--- src/rtl/ecc_ff_div.sv ---
// GF(2^m) field divider q = a / b mod f(z), binary extended Euclid, one reduction step per cycle.
// Optional macro ECC_FF_DIV_CYCLE_CNT_EN adds a cyc_cnt port holding the latency of the last operation.
module ecc_ff_div #(
   parameter int          m    = 163,
   parameter logic [m-1:0] POLY = 163'h0_0000_0000_0000_0000_0000_0000_0000_0000_0000_00C9
) (
   input  logic         clk,
   input  logic         rst_n,
   input  logic         start,
   input  logic [m-1:0] a,
   input  logic [m-1:0] b,
   output logic         busy,
   output logic         done,
   output logic [m-1:0] q,
   output logic         err
`ifdef ECC_FF_DIV_CYCLE_CNT_EN
   ,
   output logic [$clog2(4*m+3)-1:0] cyc_cnt
`endif
);

   localparam int         DW  = $clog2(m + 1);
   localparam logic [m:0] F   = {1'b1, POLY};
   localparam logic [m:0] ONE = {{m{1'b0}}, 1'b1};

   typedef enum logic [1:0] {
      IDLE = 2'd0,
      RUN  = 2'd1,
      FIN  = 2'd2
   } state_t;

   state_t       state, state_nxt;
   logic [m:0]   u, v, g1, g2;
   logic [m:0]   u_nxt, v_nxt, g1_nxt, g2_nxt;
   logic         zero_div, zero_div_nxt;
   logic         busy_nxt, done_nxt, err_nxt;
   logic [m-1:0] q_nxt;
   logic         accept;

   // Leading-one position over the full (m+1)-bit word.
   function automatic logic [DW-1:0] deg_of(input logic [m:0] x);
      logic [DW-1:0] d;
      d = '0;
      for (int i = 0; i <= m; i++) begin
         if (x[i]) d = DW'(i);
      end
      return d;
   endfunction

   // Divide by z modulo f: an odd value gets f added first so the shift is exact.
   function automatic logic [m:0] half(input logic [m:0] x);
      return x[0] ? ((x ^ F) >> 1) : (x >> 1);
   endfunction

   // done is high while back in IDLE, so a start during the done cycle must be blocked here.
   assign accept = (state == IDLE) && start && !done;

   always_comb begin
      state_nxt    = state;
      u_nxt        = u;
      v_nxt        = v;
      g1_nxt       = g1;
      g2_nxt       = g2;
      zero_div_nxt = zero_div;
      busy_nxt     = busy;
      done_nxt     = 1'b0;
      q_nxt        = q;
      err_nxt      = err;
      case (state)
         IDLE: begin
            if (accept) begin
               busy_nxt = 1'b1;
               if (b == '0) begin
                  zero_div_nxt = 1'b1;
                  state_nxt    = FIN;
               end else begin
                  zero_div_nxt = 1'b0;
                  u_nxt        = {1'b0, b};
                  v_nxt        = F;
                  g1_nxt       = {1'b0, a};
                  g2_nxt       = '0;
                  state_nxt    = RUN;
               end
            end
         end
         RUN: begin
            if (u == ONE || v == ONE) begin
               state_nxt = FIN;
            end else if (!u[0]) begin
               u_nxt  = u >> 1;
               g1_nxt = half(g1);
            end else if (!v[0]) begin
               v_nxt  = v >> 1;
               g2_nxt = half(g2);
            end else if (deg_of(u) > deg_of(v)) begin
               u_nxt  = u ^ v;
               g1_nxt = g1 ^ g2;
            end else begin
               v_nxt  = v ^ u;
               g2_nxt = g2 ^ g1;
            end
         end
         FIN: begin
            state_nxt = IDLE;
            busy_nxt  = 1'b0;
            done_nxt  = 1'b1;
            err_nxt   = zero_div;
            if (zero_div)      q_nxt = '0;
            else if (u == ONE) q_nxt = g1[m-1:0];
            else               q_nxt = g2[m-1:0];
         end
         default: state_nxt = IDLE;
      endcase
   end

   always_ff @(posedge clk or negedge rst_n) begin
      if (!rst_n) begin
         state    <= IDLE;
         u        <= '0;
         v        <= '0;
         g1       <= '0;
         g2       <= '0;
         zero_div <= 1'b0;
         busy     <= 1'b0;
         done     <= 1'b0;
         q        <= '0;
         err      <= 1'b0;
      end else begin
         state    <= state_nxt;
         u        <= u_nxt;
         v        <= v_nxt;
         g1       <= g1_nxt;
         g2       <= g2_nxt;
         zero_div <= zero_div_nxt;
         busy     <= busy_nxt;
         done     <= done_nxt;
         q        <= q_nxt;
         err      <= err_nxt;
      end
   end

`ifdef ECC_FF_DIV_CYCLE_CNT_EN
   // Stops counting when busy drops with done, leaving the last latency visible.
   always_ff @(posedge clk or negedge rst_n) begin
      if (!rst_n)      cyc_cnt <= '0;
      else if (accept) cyc_cnt <= '0;
      else if (busy)   cyc_cnt <= cyc_cnt + 1'b1;
   end
`endif

endmodule

--- config.mk ---
export PLATFORM = asap7
export DESIGN_NAME = ecc_ff_div
export DESIGN_NICKNAME = d
export VERILOG_FILES = /design/src/rtl/ecc_ff_div.sv
export SDC_FILE = /design/constraint.sdc
export NUM_CORES = 2
export LEC_CHECK = 0
export BUFFER_PORTS_ARGS = -buffer_cell BUFx4_ASAP7_75t_R
export CAP_MARGIN = 20
export CORE_MARGIN = 1
export CORE_UTILIZATION = 40
export CORNER = BC
export DETAILED_ROUTE_END_ITERATION = 6
export HOLD_SLACK_MARGIN = 3.0
export SYNTH_ARGS = -nofsm -noshare
export SYNTH_HDL_FRONTEND = slang
export SYNTH_SLANG_ARGS = --single-unit
--- constraint.sdc ---
# times in ps, capacitances in fF
create_clock -name clk -period 1100 [get_ports clk]
set_input_delay 275 -clock clk [delete_from_list [all_inputs] [get_ports clk]]
set_output_delay 275 -clock clk [all_outputs]
set_load 1 [all_outputs]
--- asap7_excerpts/config.mk ---
# From asap7/config.mk (excerpt)
# The design's config.mk overrides what is set with ?=.
export DONT_USE_CELLS          = *x1p*_ASAP7* *xp*_ASAP7*
export DONT_USE_CELLS          += SDF* ICG*
export MIN_ROUTING_LAYER       ?= M2
export MIN_CLK_ROUTING_LAYER   ?= M4
export MAX_ROUTING_LAYER       ?= M7
--- asap7_excerpts/tech.lef ---
# From asap7/lef/asap7_tech_1x_201209.lef (excerpt)
LAYER M2
  TYPE ROUTING ;
  DIRECTION HORIZONTAL ;
  WIDTH 0.018 ;
  PITCH 0.045 0.036 ;
END M2
LAYER M3
  TYPE ROUTING ;
  DIRECTION VERTICAL ;
  PITCH 0.036 ;
  WIDTH 0.018 ;
END M3
LAYER M4
  TYPE ROUTING ;
  DIRECTION HORIZONTAL ;
  PITCH 0.048 ;
  WIDTH 0.024 ;
END M4
LAYER M5
  TYPE ROUTING ;
  DIRECTION VERTICAL ;
  PITCH 0.048 ;
  WIDTH 0.024 ;
END M5
LAYER M6
  TYPE ROUTING ;
  DIRECTION HORIZONTAL ;
  PITCH 0.064 ;
  WIDTH 0.032 ;
END M6
LAYER M7
  TYPE ROUTING ;
  DIRECTION VERTICAL ;
  PITCH 0.064 ;
  WIDTH 0.032 ;
  TYPE ROUTING ;
  DIRECTION VERTICAL ;
END M7
# From asap7/lef/asap7sc7p5t_28_R_1x_220121a.lef (excerpt)
SITE asap7sc7p5t
  CLASS CORE ;
  SIZE 0.054 BY 0.270 ;
END asap7sc7p5t
--- asap7_excerpts/setRC.tcl ---
# From asap7/setRC.tcl (excerpt)
# kohm/um and fF/um, for estimates until the routed wires are extracted.
set_layer_rc -layer M2 -resistance 4.62311E-02 -capacitance 1.84542E-01
set_layer_rc -layer M3 -resistance 3.63251E-02 -capacitance 1.53955E-01
set_layer_rc -layer M4 -resistance 2.03083E-02 -capacitance 1.89434E-01
set_layer_rc -layer M5 -resistance 1.93005E-02 -capacitance 1.71593E-01
set_layer_rc -layer M6 -resistance 1.18619E-02 -capacitance 1.76146E-01
set_layer_rc -layer M7 -resistance 1.25311E-02 -capacitance 1.47030E-01
set_wire_rc -signal -resistance 3.23151E-02 -capacitance 1.73323E-01
set_wire_rc -clock -resistance 5.13971E-02 -capacitance 1.44549E-01
--- asap7_excerpts/cells.lib ---
/* An excerpt, not the whole library; the values are those that the flow read. Cells: for some kinds
   of gate, the type with the most instances after synthesis. It also covers part of the worst setup
   path after synthesis. Some of that path's arcs have their delay table, with only the index points
   near the path's slews and loads. Further tables are examples, with their first few index points
   only. All files have the units and conditions of the first. Everything else is left out. */
/* asap7/lib/NLDM/asap7sc7p5t_AO_RVT_FF_nldm_211120.lib.gz */
library (asap7sc7p5t_AO_RVT_FF_nldm_211120) {
  delay_model : table_lookup;
  capacitive_load_unit (1,ff);
  leakage_power_unit : "1pW";
  time_unit : "1ps";
  voltage_unit : "1V";
  nom_temperature : 0;
  nom_voltage : 0.77;
  operating_conditions (PVT_0P77V_0C) {
    process : 1;
    temperature : 0;
    voltage : 0.77;
  }
  lu_table_template (delay_template_7x7_x1) {
    variable_1 : input_net_transition;
    variable_2 : total_output_net_capacitance;
  }
  power_lut_template (power_template_7x7_x1) {
    variable_1 : input_transition_time;
    variable_2 : total_output_net_capacitance;
  }
  cell (AO21x1_ASAP7_75t_R) {
    area : 0.08748;
    leakage_power () {
      value : 82.0151;
    }
    pin (Y) {
      direction : output;
      function : "(A1 * A2) + (B)";
      timing () {
        related_pin : "A2";
        timing_sense : positive_unate;
        timing_type : combinational;
        cell_rise (delay_template_7x7_x1) {
          index_1 ("5, 10, 20");
          index_2 ("0.72, 1.44, 2.88");
          values ( \
            "12.3905, 14.6609, 18.7278", \
            "13.773, 16.0403, 20.1113", \
            "15.9433, 18.2661, 22.3658" \
          );
        }
      }
      internal_power () {
        related_pin : "B";
        when : "(!A1 * !A2)";
        rise_power (power_template_7x7_x1) {
          index_1 ("5, 10");
          index_2 ("0.72, 1.44, 2.88");
          values ( \
            "0.124563, 0.130423, 0.135505", \
            "0.118582, 0.123404, 0.128664" \
          );
        }
      }
    }
    pin (A1) {
      direction : input;
      capacitance : 0.620008;
      rise_capacitance : 0.620008;
      fall_capacitance : 0.611597;
    }
    pin (A2) {
      direction : input;
      capacitance : 0.634173;
      rise_capacitance : 0.634173;
      fall_capacitance : 0.634001;
    }
    pin (B) {
      direction : input;
      capacitance : 0.634463;
      rise_capacitance : 0.626818;
      fall_capacitance : 0.634463;
    }
  }
}
/* asap7/lib/NLDM/asap7sc7p5t_INVBUF_RVT_FF_nldm_220122.lib.gz */
library (asap7sc7p5t_INVBUF_RVT_FF_nldm_211120) {
  lu_table_template (delay_template_7x7_x1) {
    variable_1 : input_net_transition;
    variable_2 : total_output_net_capacitance;
  }
  cell (BUFx2_ASAP7_75t_R) {
    area : 0.0729;
    pin (Y) {
      direction : output;
      function : "A";
      timing () {
        related_pin : "A";
        timing_sense : positive_unate;
        timing_type : combinational;
        cell_rise (delay_template_7x7_x1) {
          index_1 ("5, 10, 20");
          index_2 ("1.44, 2.88, 5.76");
          values ( \
            "12.833, 15.1458, 19.2469", \
            "14.375, 16.6819, 20.7855", \
            "17.1077, 19.4002, 23.4934" \
          );
        }
      }
    }
    pin (A) {
      direction : input;
      capacitance : 0.577042;
      rise_capacitance : 0.577042;
      fall_capacitance : 0.576706;
    }
  }
  cell (INVx1_ASAP7_75t_R) {
    area : 0.04374;
    leakage_power () {
      value : 32.6162;
    }
    pin (Y) {
      direction : output;
      function : "!A";
    }
    pin (A) {
      direction : input;
      capacitance : 0.683716;
      rise_capacitance : 0.683678;
      fall_capacitance : 0.683716;
    }
  }
}
/* asap7/lib/NLDM/asap7sc7p5t_OA_RVT_FF_nldm_211120.lib.gz */
library (asap7sc7p5t_OA_RVT_FF_nldm_211120) {
  lu_table_template (delay_template_7x7_x1) {
    variable_1 : input_net_transition;
    variable_2 : total_output_net_capacitance;
  }
  cell (OA211x2_ASAP7_75t_R) {
    area : 0.11664;
    leakage_power () {
      value : 109.87;
    }
    pin (Y) {
      direction : output;
      function : "(A1 * B * C) + (A2 * B * C)";
    }
    pin (A1) {
      direction : input;
      capacitance : 0.541166;
      rise_capacitance : 0.536639;
      fall_capacitance : 0.541166;
    }
    pin (A2) {
      direction : input;
      capacitance : 0.570419;
      rise_capacitance : 0.570067;
      fall_capacitance : 0.570419;
    }
    pin (B) {
      direction : input;
      capacitance : 0.437017;
      rise_capacitance : 0.437017;
      fall_capacitance : 0.430291;
    }
    pin (C) {
      direction : input;
      capacitance : 0.447261;
      rise_capacitance : 0.447261;
      fall_capacitance : 0.439142;
    }
  }
  cell (OAI21x1_ASAP7_75t_R) {
    area : 0.11664;
    pin (Y) {
      direction : output;
      function : "(!A1 * !A2) + (!B)";
      timing () {
        related_pin : "A1";
        timing_sense : negative_unate;
        timing_type : combinational;
        cell_rise (delay_template_7x7_x1) {
          index_1 ("5, 10, 20");
          index_2 ("0.72, 1.44");
          values ( \
            "7.6241, 9.54004", \
            "9.12952, 11.0154", \
            "11.6419, 13.9745" \
          );
        }
      }
    }
    pin (A1) {
      direction : input;
      capacitance : 1.23921;
      rise_capacitance : 1.23921;
      fall_capacitance : 1.22492;
    }
    pin (A2) {
      direction : input;
      capacitance : 1.07892;
      rise_capacitance : 1.07761;
      fall_capacitance : 1.07892;
    }
    pin (B) {
      direction : input;
      capacitance : 1.37889;
      rise_capacitance : 1.37827;
      fall_capacitance : 1.37889;
    }
  }
}
/* asap7/lib/NLDM/asap7sc7p5t_SIMPLE_RVT_FF_nldm_211120.lib.gz */
library (asap7sc7p5t_SIMPLE_RVT_FF_nldm_250407) {
  lu_table_template (delay_template_7x7) {
    variable_1 : input_net_transition;
    variable_2 : total_output_net_capacitance;
  }
  cell (AND2x2_ASAP7_75t_R) {
    area : 0.08748;
    pin (Y) {
      direction : output;
      function : "(A * B)";
      timing () {
        related_pin : "B";
        timing_sense : positive_unate;
        timing_type : combinational;
        cell_fall (delay_template_7x7) {
          index_1 ("20, 40, 80");
          index_2 ("1.44, 2.88");
          values ( \
            "18.7696, 20.9977", \
            "23.5796, 25.9486", \
            "30.38, 32.9329" \
          );
        }
      }
    }
    pin (A) {
      direction : input;
      capacitance : 0.565527;
      rise_capacitance : 0.565527;
      fall_capacitance : 0.554236;
    }
    pin (B) {
      direction : input;
      capacitance : 0.577011;
      rise_capacitance : 0.576139;
      fall_capacitance : 0.577011;
    }
  }
}
/* asap7/lib/NLDM/asap7sc7p5t_SEQ_RVT_FF_nldm_220123.lib */
library (asap7sc7p5t_SEQ_RVT_FF_nldm_220123) {
  lu_table_template (delay_template_7x7) {
    variable_1 : input_net_transition;
    variable_2 : total_output_net_capacitance;
  }
  power_lut_template (passive_power_template_7x1) {
    variable_1 : input_transition_time;
  }
  cell (DFFASRHQNx1_ASAP7_75t_R) {
    area : 0.37908;
    leakage_power () {
      value : 190.671;
    }
    pin (QN) {
      direction : output;
      function : "IQN";
      timing () {
        related_pin : "CLK";
        timing_sense : non_unate;
        timing_type : rising_edge;
        cell_fall (delay_template_7x7) {
          index_1 ("5, 10");
          index_2 ("2.88, 5.76, 11.52");
          values ( \
            "46.7566, 56.3899, 71.9257", \
            "48.2945, 57.9249, 73.4601" \
          );
        }
      }
    }
    pin (CLK) {
      direction : input;
      capacitance : 0.503152;
      rise_capacitance : 0.503152;
      fall_capacitance : 0.502958;
      internal_power () {
        when : "(!D * !RESETN * !SETN * !QN)";
        rise_power (passive_power_template_7x1) {
          index_1 ("5, 10");
          values ( \
            "0.3345, 0.32966" \
          );
        }
      }
    }
    pin (D) {
      direction : input;
      capacitance : 0.623429;
      rise_capacitance : 0.623429;
      fall_capacitance : 0.620511;
    }
    pin (RESETN) {
      direction : input;
      capacitance : 0.802909;
      rise_capacitance : 0.802909;
      fall_capacitance : 0.800303;
    }
    pin (SETN) {
      direction : input;
      capacitance : 1.16446;
      rise_capacitance : 1.16211;
      fall_capacitance : 1.16446;
    }
    ff (IQN,IQNN) {
      clear : "!SETN";
      clocked_on : "CLK";
      next_state : "!D";
      preset : "!RESETN";
    }
  }
}
Yosys cells after proc, flatten, opt, wreduce, memory -nomap -nowiden
Index checks and enable logic that the tools add are counted.

storage, ports and cells
  bits in latches = 0
  memories kept = 0
  input bits = 329
  RAM bits = 0
  ROM bits = 0
  register bits = 825
  word-level logic and storage cells = 418

operators by class
  reduce and logical (&&, ||, !) cells = 15
  order comparisons = 1
  shifts and indexed selects = 0
  mux-type cells = 374
  add/sub/neg operators = 0
  eq/ne operators = 12
  div/mod/pow operators = 0
  bitwise logic cells = 4
  multipliers = 0

operator list
  kind                    number
  $mux W164               24
  $mux W8                 332
  $pmux W164 S2           4
  $mux W163               4
  $eq A164 B1 Y1 const B  2
  $xor A164 B164 Y164     2
  $logic_not A163 Y1      1
  $reduce_and A6 Y1       2
  $ne A2 B2 Y1 const B    5
  $not A5 Y5              2
  $ne A3 B3 Y1 const B    3
  $gt A8 B8 Y1            1
  $mux W2                 3
  $reduce_and A2 Y1       3
  $mux W1                 5
  $reduce_and A5 Y1       1
  $pmux W2 S2             1
  $reduce_and A4 Y1       1
  $reduce_bool A2 Y1      2
  $eq A2 B1 Y1 const B    1
  $eq A2 B2 Y1 const B    1
  $logic_and A1 B1 Y1     2
  $logic_not A2 Y1        1
  $pmux W1 S2             1
  other kinds (2)         2

Depth between registers and ports, before layout
  depth after elaboration = 173
  gate-level depth with buffers = 37

Worst setup path after synthesis
Ideal clock, no wire load.

  path kind = reg-to-reg
  start = reg v[3]
  end = reg v[32]
  setup slack = 274.2 ps
  cell stages (with the launch flop) = 37
  buffers on the path = 2
  arrival time = 811.0 ps
  library setup time = 14.7 ps
  cell sequence = DFFASRHQNx1 AND2x2 OA211x2 OA211x2 OA211x2 OA211x2 OA211x2 OA211x2 OA211x2 OA211x2 OA211x2 OA211x2 OA211x2 OA211x2 OA211x2 OA211x2 OA211x2 OA211x2 OA211x2 OA211x2 OA211x2 OA211x2 OA211x2 OA211x2 OA211x2 OAI21x1 AO221x1 AND4x1 OA211x2 AO21x1 AOI221x1 MAJx2 AOI211x1 BUFx3 BUFx2 AO32x1 AO21x1

on the way
  longest elaborated chain between the ends = 168
  elaborated cells on any way between the ends = 171
  those cells by class = 1 x order compare; 3 x eq/ne; 165 x mux; 2 x reduce/logical

RTL lines
  element                               RTL line  text
  start: declaration                    33        logic [m:0] u, v, g1, g2;
  start signal: assignment              131       v <= v_nxt;
  $mux W8 (161 in a row)                45        if (x[i]) d = DW'(i);
  $mux W8                               92        end else if (!v[0]) begin
  $mux W8                               89        end else if (!u[0]) begin
  $mux W8                               87        if (u == ONE || v == ONE) begin
  $mux W8                               69        case (state)
  $gt A8 B8 Y1                          95        end else if (deg_of(u) > deg_of(v)) begin
  $ne A3 B3 Y1 (no source line)         --
  $reduce_and A6 Y1 (no source line) *  --

Every way passes the cells marked *; elsewhere a longest branch is shown, timed or not. The select of a mux whose other input is x is not followed.
A chain may end at the register's enable or synchronous reset.

Worst setup path after layout
  start = reg v[3]
  end = reg g1[122]

on the way
  longest elaborated chain between the ends = 168
  elaborated cells on any way between the ends = 171
  those cells by class = 1 x order compare; 3 x eq/ne; 165 x mux; 2 x reduce/logical

RTL lines
  element                               RTL line  text
  $mux W8 (161 in a row)                45
  $mux W8                               92
  $mux W8                               89
  $mux W8                               87
  $mux W8                               69
  $gt A8 B8 Y1                          95
  $ne A3 B3 Y1 (no source line)         --
  $reduce_and A6 Y1 (no source line) *  --
  end signal: assignment                132       g1 <= g1_nxt;
  end: declaration                      33

Marks and branches as above.

Cells and area after synthesis, for the excerpt's cell types
instances and area
  cell type                      number  area of all instances (um^2)
  INVx1                          894     39.104
  DFFASRHQNx1                    825     312.741
  AO21x1                         759     66.397
  OA211x2                        552     64.385
  BUFx2                          493     35.940
  AND2x2                         65      5.686
  OAI21x1                        25      2.916
  types not in the excerpt (32)  2702    329.945
  all cells                      6315    857.114

Slew, load and delay along the worst setup path after synthesis
Ideal clock, no wire load.

start of the path
  path kind = reg-to-reg
  launch clock arrival = 0.0 ps

arc by arc
  cell type          timing arc  edge in and out  input slew (ps)  load (fF)  cell delay (ps)
  DFFASRHQNx1        CLK to QN   rise to fall     0.0              3.50       47.3
  AND2x2             B to Y      fall to fall     29.8             1.19       20.7
  OA211x2            A2 to Y     fall to fall     7.3              0.57       21.2
  OA211x2            A2 to Y     fall to fall     9.2              0.57       21.7
  OA211x2            A2 to Y     fall to fall     9.2              0.57       21.7
  OA211x2            A2 to Y     fall to fall     9.1              0.57       21.6
  OA211x2            A2 to Y     fall to fall     9.1              0.57       21.6
  OA211x2            A2 to Y     fall to fall     9.1              0.57       21.6
  OA211x2            A2 to Y     fall to fall     9.1              0.57       21.6
  OA211x2            A2 to Y     fall to fall     9.2              0.57       21.7
  OA211x2            A2 to Y     fall to fall     9.1              0.57       21.6
  OA211x2            A2 to Y     fall to fall     9.1              0.57       21.6
  [... 13 more ...]  --          --               --               --         --
  OAI21x1            A1 to Y     fall to rise     10.8             0.57       8.9
  AO221x1            B1 to Y     rise to rise     10.5             0.63       18.1
  AND4x1             D to Y      rise to rise     9.2              0.54       21.3
  OA211x2            A1 to Y     rise to rise     9.7              0.63       19.1
  AO21x1             A2 to Y     rise to rise     7.8              0.96       13.9
  AOI221x1           B1 to Y     rise to fall     9.1              4.61       27.3
  MAJx2              B to Y      fall to fall     52.5             2.58       34.6
  AOI211x1           A2 to Y     fall to rise     12.6             3.69       22.3
  BUFx3              A to Y      rise to rise     39.2             6.58       24.7
  BUFx2              A to Y      rise to rise     17.0             5.17       21.8
  AO32x1             A3 to Y     rise to rise     18.4             0.63       18.6
  AO21x1             A2 to Y     rise to rise     9.6              0.62       13.4

at the end point
  arrival time = 811.0 ps
  required time = 1085.3 ps
  setup slack = 274.2 ps

==> results.md <==
* Status: finished with violations
* Failing checks: max-slew violations
* Postcts setup bufs at 0
* Antenna diodes at 0
* Fmax at 1.01 GHz
* Die Ht at 48.3 um
* Worst r2r src: v[3]
* Worst R2R Setup Slack at 108 ps
* Asr flop ratio synth at 1.00
* Number of global-route vias before repair at 63200
* WP data required at 1158 ps
* Hold depth at 1
* PortBufs at 494
* Type of origin of the critical path: flip-flop
* ANT nets after route at 0
* TritonCTS clock tree: built
* Clock Tree Buf Depth at 3
* Drt first pass iters at 7
* I/O pin count at 495
* Overall Global Routing Usage at 0.136
* Final core occ at 0.444
* Post-CTS Hold Buffers at 0
* Final instance count without filler cells at 7665
* H-tree levels at 2
* Netlist cell types at 39
* Place WS at 154 ps
* Worst Max-Slew Pin Slew at 335 ps
* DRT iter0 DRCs at 2301
* R2R cell count at 35
* Die Area at 2330 sq um
* Worst Hold End: q[63]
* CTS sink count at 825
* Crit path time final at 992 ps
* Clock buffer count from CTS at 48
* Syn Area/Cell at 0.136 sq um
* Commonest cells after routing, fill and taps aside: INVx1 (893), DFFASRHQNx1 (825), TIEHIx1 (825), AO21x1 (756), OA211x2 (552)
* Final Net Count at 7529
* Crit-path max FO at 56
* Max-cap viol count at 0
* Setup TNS at 0 ps
* Post-synthesis cell area at 857 sq um
* Core area at 2130 sq um
* Hold WC Path Type: reg2reg
* WP data arrival at 1050 ps
* M3 Wirelength at 13.2 mm
* Vias at 73800
* Crit path max-delay cell type: DFFASRHQNx1
* Initial Util at 0.402
* Area growth from synthesis to layout at 10.6%
* DR WL/cell at 3.62 um
* Setup Skew at 12.6 ps
* Die Wd at 48.3 um
* Fin. Hold Viols at 0
* Final Wtd Congestion at 0.605
* Gr ovfl total at 0
* Setup Viol. Count Final at 0
* Seq cells post-synth at 825
* M4 WL at 4.22 mm
* Period utilisation layout at 0.901
* Proportion of layout cells with a drive suffix above 1 at 0.270
* Register area share after synthesis at 0.365
* DR vias/cell at 9.63
* CTS root buffer: BUFx16f
* # DRC at 0
* Row cnt at 171
* Largest net degree at the start of global routing at 136
* CP peak stage delay at 53 ps
* WL M2 at 9.29 mm
* Synth Instances at 6315
* Max-slew violations at 40
* Commonest non-fill, non-tap cell in the layout: INVx1
* Hold Crit Start: q[63]
* PostCTS Resize Cnt at 0
* First-pass GRT wire length at 39.8 mm
* DP Cell Count at 7575
* Most used cell, CP: OA211x2
* DRT Wirelength at 27.7 mm
* Clock slew at reported path FFs at 17 ps
* Hpwl dp at 17.7 mm
* Unrepaired setup endpoints after global routing: false
* Final worst setup slack at 108 ps
* Reg-to-Reg End: g1[122]
* Slew Limit Headroom at -0.0458
* CP Capture Type: flip-flop
* Later-pin clock latency in the skew report at 82 ps
* Ys Warns at 1
* Ys flop type: DFFASRHQNx1
* Worst setup path category: reg2reg
[per-layer routing]
| metal | GRT usage | vias up |
|---|---|---|
| M7 | 0 | - |
| M6 | 0.00100 | 2 |
| M5 | 0.0271 | 22 |
| M4 | 0.0435 | 789 |
| M3 | 0.275 | 7311 |
| M2 | 0.320 | 41300 |
| M1 | - | 24400 |
[worst max-delay path by stage]
stage / startpoint / to / cells past startpoint
finish: v[3] / g1[122] / 35
global route: v[3] / g1[121] / 35
CTS: v[3] / g1[140] / 35
detailed placement: v[3] / u[19] / 35
global placement: v[3] / g1[119] / 35
floorplan: v[3] / v[32] / 36
[layout make-up]
type | count | area [sq um]
Timing Repair Buffer | 595 | 61.9
Clock inverter | 18 | 1.75
Clock buffer | 69 | 24.2
Inverter | 894 | 39.1
Multi-Input combinational cell | 4011 | 460
Tie cell | 825 | 36.1
Tap cell | 428 | 12.5
Sequential cell | 825 | 313
Fill cell | 10700 | 1190
[state kept, by name, summed over array words and instances, names as in the netlist]
name / flops
q: 163
u: 164
state: 2
v: 164
busy: 1
err: 1
zero_div: 1
g1: 164
done: 1
g2: 164
[critical path: cells and delay by family (launching register included)]
kind | cells | cell delay [ps]
AOI/OAI and AO/OA | 32 | 743
buffers and inverters | 1 | 34
DFF | 1 | 53
and+or+nand+nor | 2 | 45
[cells by family after synthesis]
| group | count (synthesis) | synth area share |
|---|---|---|
| compound gates | 2731 | 0.386 |
| other cells | 1 | 0.0000510 |
| simple gates | 1105 | 0.117 |
| buf+inv | 1478 | 0.0997 |
| flops | 825 | 0.365 |
| xor+xnor | 173 | 0.0324 |
| fa+ha+maj | 2 | 0.000306 |
[Yosys cell counts (all sizes together), types with 162 or more instances]
library cell / number / area [sq um]
OAI22: 164 / 23.9
DFFASRHQN: 825 / 313
AO22: 167 / 23.1
NAND2: 277 / 24.2
OA211: 552 / 64.4
OA21: 220 / 22.5
XNOR2: 162 / 26.0
AO221: 338 / 49.3
AO21: 760 / 66.5
BUF: 584 / 46.3
NOR2: 172 / 15.1
AND3: 381 / 33.3
INV: 894 / 39.1
AO32: 330 / 38.5
[through the flow]
| step | instance area (sq um) | hold WS, ps |
|---|---|---|
| floorplan | 893 | 37.3 |
| finish | 948 | 38.5 |
| CTS | 947 | 38.7 |
| global route | 948 | 39.5 |
| global placement | 921 | 38.4 |
| detailed placement | 921 | 38.5 |
Power is not shown: default switching activity piles up to over one toggle a cycle in this logic, so the estimate is an artifact.
